### config.mk
export PLATFORM = ihp-sg13g2
export DESIGN_NAME = hazard_stall_ctrl
export DESIGN_NICKNAME = d
export VERILOG_FILES = /design/src/rtl/hazard_stall_ctrl.sv
export SDC_FILE = /design/constraint.sdc
export NUM_CORES = 1
export LEC_CHECK = 0
export ABC_CLOCK_PERIOD_IN_PS = 1230
export BUFFER_PORTS_ARGS = -buffer_cell sg13g2_buf_1
export CORE_MARGIN = 24
export CORE_UTILIZATION = 48
export CTS_CLUSTER_SIZE = 7
export DETAILED_ROUTE_END_ITERATION = 10
export PLACE_DENSITY_LB_ADDON = 0.2
export SKIP_CTS_REPAIR_TIMING = 1
export SLEW_MARGIN = 20
export SYNTH_ARGS = -nofsm -noshare
export SYNTH_HDL_FRONTEND = slang
export SYNTH_SLANG_ARGS = --single-unit
### constraint.sdc
create_clock -name clk_i -period 1.23 [get_ports clk_i]
set_input_delay 0.0615 -clock clk_i [delete_from_list [all_inputs] [get_ports clk_i]]
set_output_delay 0.0615 -clock clk_i [all_outputs]
set_load 0.02 [all_outputs]
### src/rtl/hazard_stall_ctrl.sv
// Hazard and stall controller for the 5-stage core: load-use countdown, D-cache
// freeze, buffered branch flush and saturating debug counters.
module hazard_stall_ctrl #(
  parameter int LU_CYCLES = 1
) (
  input  logic        clk_i,
  input  logic        rst_i,
  input  logic        start_i,
  input  logic [4:0]  IFID_rs_i,
  input  logic [4:0]  IFID_rt_i,
  input  logic        IDEX_MemRead_i,
  input  logic [4:0]  IDEX_rt_i,
  input  logic        mem_stall_i,
  input  logic        branch_taken_i,
  output logic        PCWrite_o,
  output logic        IFIDWrite_o,
  output logic        IDEX_bubble_o,
  output logic        IFID_flush_o,
  output logic        pipe_freeze_o,
  output logic [31:0] stall_cnt_o,
  output logic [31:0] miss_cnt_o
);

  typedef enum logic [1:0] {
    IDLE = 2'd0,
    LU   = 2'd1,
    MEM  = 2'd2
  } state_t;

  localparam logic [2:0] LU_INIT = 3'(LU_CYCLES - 1);

  state_t     state_reg, state_next;
  logic [2:0] lu_cnt_reg, lu_cnt_next;
  logic       pending_flush_reg, pending_flush_next;
  logic       mem_seen_reg;

  logic run;
  logic hazard;
  logic freeze;

  // Gating with rst_i forces every output low while reset is held.
  assign run    = start_i & rst_i;
  assign hazard = run & IDEX_MemRead_i & (IDEX_rt_i != 5'd0) &
                  ((IDEX_rt_i == IFID_rs_i) | (IDEX_rt_i == IFID_rt_i));
  assign freeze = run & mem_stall_i;

  always_comb begin
    state_next         = state_reg;
    lu_cnt_next        = lu_cnt_reg;
    pending_flush_next = pending_flush_reg;
    PCWrite_o          = 1'b0;
    IFIDWrite_o        = 1'b0;
    IDEX_bubble_o      = 1'b0;
    IFID_flush_o       = 1'b0;
    pipe_freeze_o      = 1'b0;

    if (freeze) begin
      PCWrite_o     = 1'b1;
      IFIDWrite_o   = 1'b1;
      pipe_freeze_o = 1'b1;
      // An in-flight load-use countdown is paused, not abandoned.
      if (state_reg != LU) begin
        state_next = MEM;
      end
      if (branch_taken_i) begin
        pending_flush_next = 1'b1;
      end
    end else if (run && (state_reg == LU)) begin
      PCWrite_o     = 1'b1;
      IFIDWrite_o   = 1'b1;
      IDEX_bubble_o = 1'b1;
      lu_cnt_next   = lu_cnt_reg - 3'd1;
      if (lu_cnt_reg == 3'd1) begin
        state_next = IDLE;
      end
    end else if (hazard) begin
      PCWrite_o     = 1'b1;
      IFIDWrite_o   = 1'b1;
      IDEX_bubble_o = 1'b1;
      if (LU_CYCLES > 1) begin
        state_next  = LU;
        lu_cnt_next = LU_INIT;
      end else begin
        state_next = IDLE;
      end
    end else if (run) begin
      // MEM exit lands here too: the first unfrozen cycle behaves as IDLE.
      IFID_flush_o       = branch_taken_i | pending_flush_reg;
      pending_flush_next = 1'b0;
      state_next         = IDLE;
    end
  end

  always_ff @(posedge clk_i or negedge rst_i) begin
    if (!rst_i) begin
      state_reg         <= IDLE;
      lu_cnt_reg        <= 3'd0;
      pending_flush_reg <= 1'b0;
      mem_seen_reg      <= 1'b0;
    end else begin
      state_reg         <= state_next;
      lu_cnt_reg        <= lu_cnt_next;
      pending_flush_reg <= pending_flush_next;
      mem_seen_reg      <= freeze;
    end
  end

  // Counter 0 counts PC-hold cycles, counter 1 counts rising edges of freeze.
  logic [1:0] cnt_inc;
  assign cnt_inc[0] = PCWrite_o;
  assign cnt_inc[1] = freeze & ~mem_seen_reg;

  genvar gi;
  generate
    for (gi = 0; gi < 2; gi++) begin : g_cnt
      logic [31:0] cnt_reg;
      always_ff @(posedge clk_i or negedge rst_i) begin
        if (!rst_i) begin
          cnt_reg <= 32'd0;
        end else if (cnt_inc[gi] && (cnt_reg != 32'hFFFF_FFFF)) begin
          cnt_reg <= cnt_reg + 32'd1;
        end
      end
    end
  endgenerate

  assign stall_cnt_o = g_cnt[0].cnt_reg;
  assign miss_cnt_o  = g_cnt[1].cnt_reg;

endmodule

# After elaboration in Yosys (flattened, before gate mapping)
# Cells that the tools add are included.
[word_totals] out_inout_bits=69 ff_bits=71 word_cells=60 inputBits=21
[classes] n_eq_ne=12 bitwise_logic=10 muxes=20 addsub=3 reduce_logical=9
[op_table] operator="32-bit by 1-bit adder with 32-bit output, second input constant" count=2
[op_table] operator="32-bit inequality test, second input constant" count=2
[op_table] operator="1-bit 2-to-1 mux" count=14
[op_table] operator="2-bit 2-to-1 mux" count=6
[op_table] operator="5-bit equality test" count=2
[op_table] operator="1-bit AND" count=6
[op_table] operator="2-bit by 1-bit inequality test with 1-bit output, second input constant" count=3
[op_table] operator="5-bit nonzero test" count=1
[op_table] operator="2-bit inequality test, second input constant" count=2
[op_table] operator="4-bit AND reduction" count=1
[op_table] operator="4-bit nonzero test" count=1
[op_table] operator="3-bit by 1-bit equality test with 1-bit output, second input constant" count=1
[op_table] operator="1-bit logical AND" count=3
[op_table] operator="3-bit by 2-bit inequality test with 1-bit output, second input constant" count=1
[op_table] operator="3-bit AND reduction" count=1
[op_table] operator="3-bit by 1-bit subtractor with 3-bit output, second input constant" count=1
[op_table] operator="2-bit by 1-bit equality test with 1-bit output, second input constant" count=1
[op_table] operator="1-bit inverter" count=2
[op_table] operator="1-bit OR" count=2
[op_table] operator="2-bit AND reduction" count=1
[op_table] operator="2-bit nonzero test" count=1

# Longest topological paths before layout
# Gate-level depths: netlist of run 1.
[depth] depth_word=8 ltp_mapped=8 mapped_depth_nobuf=7

# Least setup slack after synthesis of run 1
# Ideal clock, no wire load.
[synth_timing] path_kind="flip-flop to flip-flop" from="register g_cnt[0].cnt_reg[11], in the netlist stall_cnt_o[11]" to="register g_cnt[0].cnt_reg[30], in the netlist stall_cnt_o[30]" setup_ps=119 slack_ps=-163 arrival_ps=1274 period_less_slack_ps=1393 t_required_ps=1111 stages_incl_launch_ff=7 path_buffers=0 cell_sequence="dfrbpq_1 nand4_1 nor4_2 nand4_1 nor3_2 nand3_1 mux2_1"
[synth_between] elab_chain_cells=2 elab_cells_between_ends=3 cone_classes="add/sub: 1; eq/ne: 1; reduce/logical: 1"
[synth_rtl] element="start: declaration" line_no="116" text="logic [31:0] cnt_reg;"
[synth_rtl] element="start signal: assignment" line_no="121" text="cnt_reg <= cnt_reg + 32'd1;"
[synth_rtl] element="parallel branches: the longest is 2 deep, another holds 32-bit by 1-bit adder with 32-bit output"
# Parallel ways; which one is timed is not known.
# A chain may end at the register's enable or synchronous reset.

# Worst setup path after layout of run 1
[layout_timing] from="register g_cnt[1].cnt_reg[4], in the netlist miss_cnt_o[4]" to="register g_cnt[1].cnt_reg[27], in the netlist miss_cnt_o[27]"
[layout_between] elab_chain_cells=2 elab_cells_between_ends=3 cone_classes="add/sub: 1; eq/ne: 1; reduce/logical: 1"
[layout_rtl] element="start: declaration" line_no="116"
[layout_rtl] element="start signal: assignment" line_no="121"
[layout_rtl] element="parallel branches: the longest is 2 deep, another holds 32-bit by 1-bit adder with 32-bit output"
# Parallel ways; which one is timed is not known.

==> impl_metrics.yaml, run 1 <==
outcome:
  outcome: "finished with violations"
  violations: "max-fanout violations, negative setup slack"
power_and_ir_drop:
  p_switching_uw: 969
  pwr-share-seq: 0.592
  combPwrFrac: 0.094
  ir_worst_vdd_v: 0.00678
  clock_power_share: 0.314
  switching_share: 0.184
  p_per_area_nw_per_um2: 647
  p_leak_uw: 0.271
  p_int_uw: 4280
critical_path:
  crit_slowest_cell: "dfrbpq_2"
  path_class: "flip-flop to flip-flop"
  cpPeakStageDelay_ns: 0.19
  crit_chain: "and3_2 -> nand4_1 -> buf_2 -> nor4_2 -> and2_2 -> and3_1 -> xor2_1"
  critPathCaptureType: "flip-flop"
  startpoint: "miss_cnt_o[4]"
  reg2reg_setup_slack_ns: -0.12
  cp-start-kind: "flip-flop"
  critPathRequiredTime_ns: 1.43
  r2r_cells: 7
  cp.arrival_ns: 1.55
  reg2reg_from: "miss_cnt_o[4]"
  crit_fanout: 4
final_layout:
  area_growth_pct: 39.2
  antennaDiodeCount: 0
  mostFrequentLayoutCells: "buf_1 (190), xnor2_1 (39), dfrbpq_1 (35)"
  final-seq-area_sq_um: 3290
  drive_gt1_frac: 0.209
  nFillCells: 545
  final_common_cell: "buf_1"
  fin_nets: 548
  fin_cells: 540
  multi_input_area_sq_um: 2670
place:
  dp.final_hpwl_mm: 9.83
  gp_congestion: 0.497
  port_buffers: 89
  dp_cells: 492
die:
  initial_core_util: 0.501
  num_rows: 28
  tap_cells: 0
  die_area_sq_um: 25000
  core-area_sq_um: 11600
  fp.dieH_um: 158
  die_w_um: 158
  pin_count: 90
route:
  wire_per_inst_um: 23.1
  drc: 0
  drt-total-wl_mm: 12.5
  first_pass_iters: 4
  drt_iter0_drc: 173
  avgViaCountPerCell: 5.31
  num_vias: 2869
  antenna_left: 0
grt:
  grt_pass1_wl_mm: 19.3
  grt_overflow_total: 0
  gr-usage-all-layers: 0.0707
  antenna_found_initial: 0
  grt_pass1_vias: 2974
  grt_max_degree: 17
sta:
  max_freq_ghz: 0.743
  fin_crit_sh: 1.09
  rsz0062_at_grt: "yes"
  tightest_slew_ns: 0.246
  slew_viol_final: 0
  clock_skew_ns: 0.00349
  tns_ns: -1.49
  setup_slack_ns: -0.116
  slew_headroom: 0.902
  min_period_ns: 1.35
  setup-violations-final: 42
  hold_ws_ns: 0.0303
  fanout_violations: 1
  hold_viol: 0
synthesis:
  synthDistinctLibCells: 32
  syn-cell-area_sq_um: 5830
  yosys_warnings: 1
  synth_area_per_cell_sq_um: 19.1
  synth_seq_area_share: 0.554
  synth_seq_cells: 66
  syn-num-nets: 326
  synth_cells: 305
cts:
  clk_latency_ns: 0.33
  clkTransAtPathRegs_ns: 0.03
  cts_max_path_buffers: 2
  cts_buffers: 17
  cts_tree: "done"
  htree_levels: 4
  cts.root.buffer_cell: "buf_4"
  cts.sinks: 66
worst_hold_path:
  min_path_type: "input pin to flip-flop"
  hold_depth: 4
  hp-start: "mem_stall_i"
job:
  max-cap-violations: 0
[logic make-up (layout without fill, tap and decap cells)]
group | count (synthesis) | in the layout | synth area share
xor+xnor | 67 | 67 | 0.167
flops | 66 | 66 | 0.554
mux | 2 | 2 | 0.00622
buf+inv | 16 | 251 | 0.0180
compound gates | 7 | 7 | 0.0143
simple gates | 147 | 147 | 0.240
[worst max-delay path, delay by kind of cell, from the launching register on]
kind	cells	cell delay [ns]
XOR/XNOR	1	0.12
AND/OR/NAND/NOR	5	0.79
buffers and inverters	1	0.13
flip-flops	1	0.19
[routing by layer]
layer / share of wire / wire length [um] / global-route usage / up-vias
Metal4: 0.034 / 427 / 0.00296 / 0
Metal5: 0 / 0 / 0 / -
Metal2: 0.57 / 7140 / 0.190 / 1269
Metal3: 0.39 / 4920 / 0.101 / 52
Metal1: - / - / - / 1548
[power by group through the flow]
stage          logic, uW  clock network, uW  registers [uW]
2_1_floorplan        119                  0            3260
5_1_grt              552               1790            3120
3_5_place_dp         493                  0            3140
6_report             494               1650            3110
3_3_place_gp         484                  0            3140
4_1_cts              495               1690            3110
[cell usage after synthesis]
master    number  area [sq um]
and3_2         1          12.7
a21oi_1        1          9.07
nor2_1        25           181
xnor2_1       39           566
nand3b_1       2          25.4
a221oi_1       2          29.0
nand3_1       19           172
or4_1          3          43.5
and2_1        11          99.8
or3_1          1          12.7
nor4_1         1          10.9
and3_1         6          76.2
nand4_1       14           152
nor3_1        16           145
inv_1         11          59.9
buf_4          1          14.5
nor2b_1        4          36.3
nand2_1       25           181
nand2b_1       5          45.4
nor3_2         3          49.0
o21ai_1        1          9.07
dfrbpq_1      66          3230
a21o_1         2          25.4
or2_1          3          27.2
mux2_1         2          36.3
nand2b_2       1          14.5
buf_2          1          9.07
xor2_1        28           406
a22oi_1        1          10.8
buf_1          3          21.8
nor4_2         2          43.5
and4_1         5          72.6
[final cells by class]
cell class | count | area share
Timing Repair Buffer | 208 | 0.200
Sequential cell | 66 | 0.405
Multi-Input combinational cell | 223 | 0.329
Inverter | 11 | 0.00738
Clock inverter | 14 | 0.00939
Clock buffer | 18 | 0.0492
[worst paths after layout]
path,endpoint
setup / recovery,miss_cnt_o[27]
hold / removal,mem_seen_reg
min in group asynchronous,mem_seen_reg
setup reg to reg,miss_cnt_o[27]
max in group asynchronous,miss_cnt_o[26]
hold reg to reg,miss_cnt_o[29]
[stage by stage]
stage / setup slack (ns) / total power (uW) / area, sq um / utilization
2_1_floorplan: -0.0853 / 3380 / 5960 / -
3_3_place_gp: -0.0592 / 3620 / 7340 / 0.631
3_5_place_dp: -0.157 / 3630 / 7340 / 0.631
4_1_cts: -0.178 / 5290 / 7810 / 0.671
5_1_grt: -0.198 / 5460 / 8120 / 0.698
6_report: -0.116 / 5250 / 8120 / 0.698
Power figures use the tool's default switching activity.
==> inputs of run 2 (changes only) <==
--- a/config.mk
+++ b/config.mk
@@ -14,2 +14,3 @@
 export PLACE_DENSITY_LB_ADDON = 0.2
+export SETUP_SLACK_MARGIN = 0.5
 export SKIP_CTS_REPAIR_TIMING = 1
==> constraint.sdc (replaced) <==
create_clock -name clk_i -period 1.23 [get_ports clk_i]
set_input_delay 0.123 -clock clk_i [delete_from_list [all_inputs] [get_ports clk_i]]
set_output_delay 0.123 -clock clk_i [all_outputs]
set_load 0.02 [all_outputs]
==> run 2 against run 1 <==
Effect of this change: synthesized area unchanged; synthesized cell count is the same; the flow now stops in 5_1_grt.
==> impl_metrics.yaml, run 2 <==
synthesis:
  synth_area_per_cell_sq_um: 19.1
  synth_cells: 305
  yosysTopAreaCell: "dfrbpq_1"
  synth_seq_cells: 66
  synth_top_area_share: 0.554
  ys.flop_type: "dfrbpq_1"
  yosys_warnings: 1
  yosysMostFrequentCell: "dfrbpq_1"
  netlist_top_cells_count: "dfrbpq_1 (66), xnor2_1 (39), xor2_1 (28), nand2_1 (25), nor2_1 (25)"
  ys_top_cells_by_area: "dfrbpq_1 (55%), xnor2_1 (9.7%), xor2_1 (7.0%), nand2_1 (3.1%), nor2_1 (3.1%)"
  syn-num-nets: 326
  synthDistinctLibCells: 32
  synth_seq_area_share: 0.554
  syn-cell-area_sq_um: 5830
die:
  pin_count: 90
  initial_core_util: 0.501
  die_w_um: 158
  fp.dieH_um: 158
  num_rows: 28
sta:
  postGrtWorstEndpoint: "stall_cnt_o[30]$_DFFE_PN0P_/D"
  worst_endpoint_kind: "sequential cell input"
grt:
  antenna_found_initial: 0
  grt_max_degree: 17
place:
  placed_area_sq_um: 7530
  dp_cells: 507
  gp_congestion: 0.508
  port_buffers: 89
  dp.final_hpwl_mm: 10.3
cts:
  cts.sinks: 66
  cts_max_path_buffers: 2
  htree_levels: 4
  cts_buffers: 17
  cts.root.buffer_cell: "buf_4"
outcome:
  lastStage: "5_1_grt"
  stop_error: "[ERROR DPL-0033] detailed placement checks failed during check placement."
  outcome: "aborted with a tool error"
==> run 2: kinds of logic after synthesis <==
logic type             Yosys count  share of synthesized area
buffers and inverters           16                     0.0180
AO/OA/AOI/OAI                    7                     0.0143
flip-flops                      66                      0.554
multiplexers                     2                    0.00622
XOR/XNOR                        67                      0.167
AND/OR/NAND/NOR                147                      0.240
==> run 2: stage by stage <==
stage | setup TNS [ns] | setup slack, ns | util
floorplan | -0.748 | -0.0852 | -
global placement | -1.04 | -0.0774 | 0.648
detailed placement | -3.58 | -0.162 | 0.648
CTS | -1.89 | -0.114 | 0.688
==> inputs of run 3 (changes only) <==
Settings changed: ABC_CLOCK_PERIOD_IN_PS 1230 to 1600, CORE_UTILIZATION 48 to 36, CTS_CLUSTER_SIZE 7 to unset, PLACE_DENSITY_LB_ADDON 0.2 to 0.15, SETUP_SLACK_MARGIN 0.5 to unset.
Clock period 1.23 ns to 1.6 ns, I/O delays scaled along.
==> run 3 against run 2 <==
Effect of this change: the flow now finishes, with violations (max-fanout violations).
==> impl_metrics.yaml, run 3 (synthesis gave the netlist of run 1 again) <==
outcome:
  outcome: "finished with violations"
  violations: "max-fanout violations"
power_and_ir_drop:
  ir_worst_vdd_v: 0.00439
  p_total_uw: 3970
  p_per_area_nw_per_um2: 561
  p_leak_uw: 0.579
route:
  route.metal4.wl_um: 186
  metal2Wirelength_mm: 6.39
  antenna_left: 0
  num_vias: 2494
  first_pass_iters: 4
  drt_iter0_drc: 82
  top_layer: "Metal4"
  wire_per_inst_um: 26.2
  drc: 0
  wl_metal3_mm: 5.06
  avgViaCountPerCell: 5.62
  drt-total-wl_mm: 11.6
sta:
  tightest_slew_ns: 0.285
  min_period_ns: 1.45
  slew_viol_final: 0
  clock_skew_ns: 0.00303
  setup_slack_ns: 0.148
  hold_viol: 0
  max_freq_ghz: 0.689
  setup-violations-final: 0
  slew_headroom: 0.886
  fin_crit_sh: 0.907
  fanout_violations: 1
final_layout:
  antennaDiodeCount: 0
  fin_cells: 444
  mostFrequentLayoutCells: "buf_1 (113), dfrbpq_1 (66), xnor2_1 (39)"
  fin_util: 0.446
  area_growth_pct: 21.3
  final_common_cell: "buf_1"
  drive_gt1_frac: 0.0541
  fin_nets: 453
job:
  max-cap-violations: 0
place:
  port_buffers: 89
  post-place-ws_ns: 0.0582
  gp_congestion: 0.527
  dp.final_hpwl_mm: 9.39
  dp_cells: 409
critical_path:
  critPathRequiredTime_ns: 1.81
  reg2reg_setup_slack_ns: 0.15
  crit_fanout: 6
  cp-start-kind: "flip-flop"
  path_class: "flip-flop to flip-flop"
  cp.arrival_ns: 1.66
  critPathCaptureType: "flip-flop"
die:
  initial_core_util: 0.368
  die_w_um: 175
  pin_count: 90
  tap_cells: 0
  core-area_sq_um: 15900
  fp.dieH_um: 175
  die_area_sq_um: 30700
  num_rows: 33
cts:
  cts.sinks: 66
  clkTransAtPathRegs_ns: 0.03
  cts_buffers: 17
  cts.root.buffer_cell: "buf_4"
  cts_max_path_buffers: 2
  htree_levels: 4
  clk_latency_ns: 0.33
  cts_tree: "done"
grt:
  gr-usage-all-layers: 0.0536
  grt_pass1_vias: 2618
  grt_max_degree: 17
  grt_pass1_wl_mm: 18.2
  antenna_found_initial: 0
  grt_overflow_total: 0
worst_hold_path:
  min_path_type: "input pin to flip-flop"
[run 3: path summary, 6_finish.rpt]
path | from | to | depth (start not counted)
worst min-delay path | start_i | mem_seen_reg | 3
worst max-delay path | stall_cnt_o[0] | stall_cnt_o[23] | 7
worst max register to register | stall_cnt_o[0] | stall_cnt_o[23] | 7
max in group asynchronous | rst_i | miss_cnt_o[23] | 5
worst min register to register | stall_cnt_o[3] | stall_cnt_o[3] | 1
min in group asynchronous | rst_i | mem_seen_reg | 2
[run 3: through the flow]
| stage | setup TNS, ns | cell area, sq um | hold slack [ns] |
|---|---|---|---|
| CTS | 0 | 7050 | 0.0896 |
| global route | -0.00715 | 7080 | 0.0945 |
| finish | 0 | 7080 | 0.100 |
| global placement | 0 | 6580 | 0.276 |
| floorplan | 0 | 5830 | 0.257 |
| detailed placement | 0 | 6580 | 0.280 |
[run 3: area by class of cell]
type,count,area [sq um]
inverter,11,59.9
clock inverter,14,76.2
multi-input combinational,223,2490
sequential,66,3230
fill,971,8790
clock buffer,17,392
timing repair buffer,113,820
[run 3: critical path: stages, from the launching register on]
cell and delay [ns]:
dfrbpq_1 0.23, and4_1 0.22, nand4_1 0.12, a221oi_1 0.20, nand2b_2 0.16, buf_1 0.13, nor3_1 0.14, xor2_1 0.12
[run 3: power breakdown]
group          internal, uW  total, uW  switching, uW
combinational           105        268            163
sequential             2350       2420           73.1
clock                   779       1280            501
total                  3230       3970            736
[run 3: layer usage]
metal   global-route usage  vias to the layer above
Metal4            0.000878                        0
Metal2               0.138                     1107
Metal5                   0                        -
Metal3              0.0824                       30
Metal1                   -                     1357
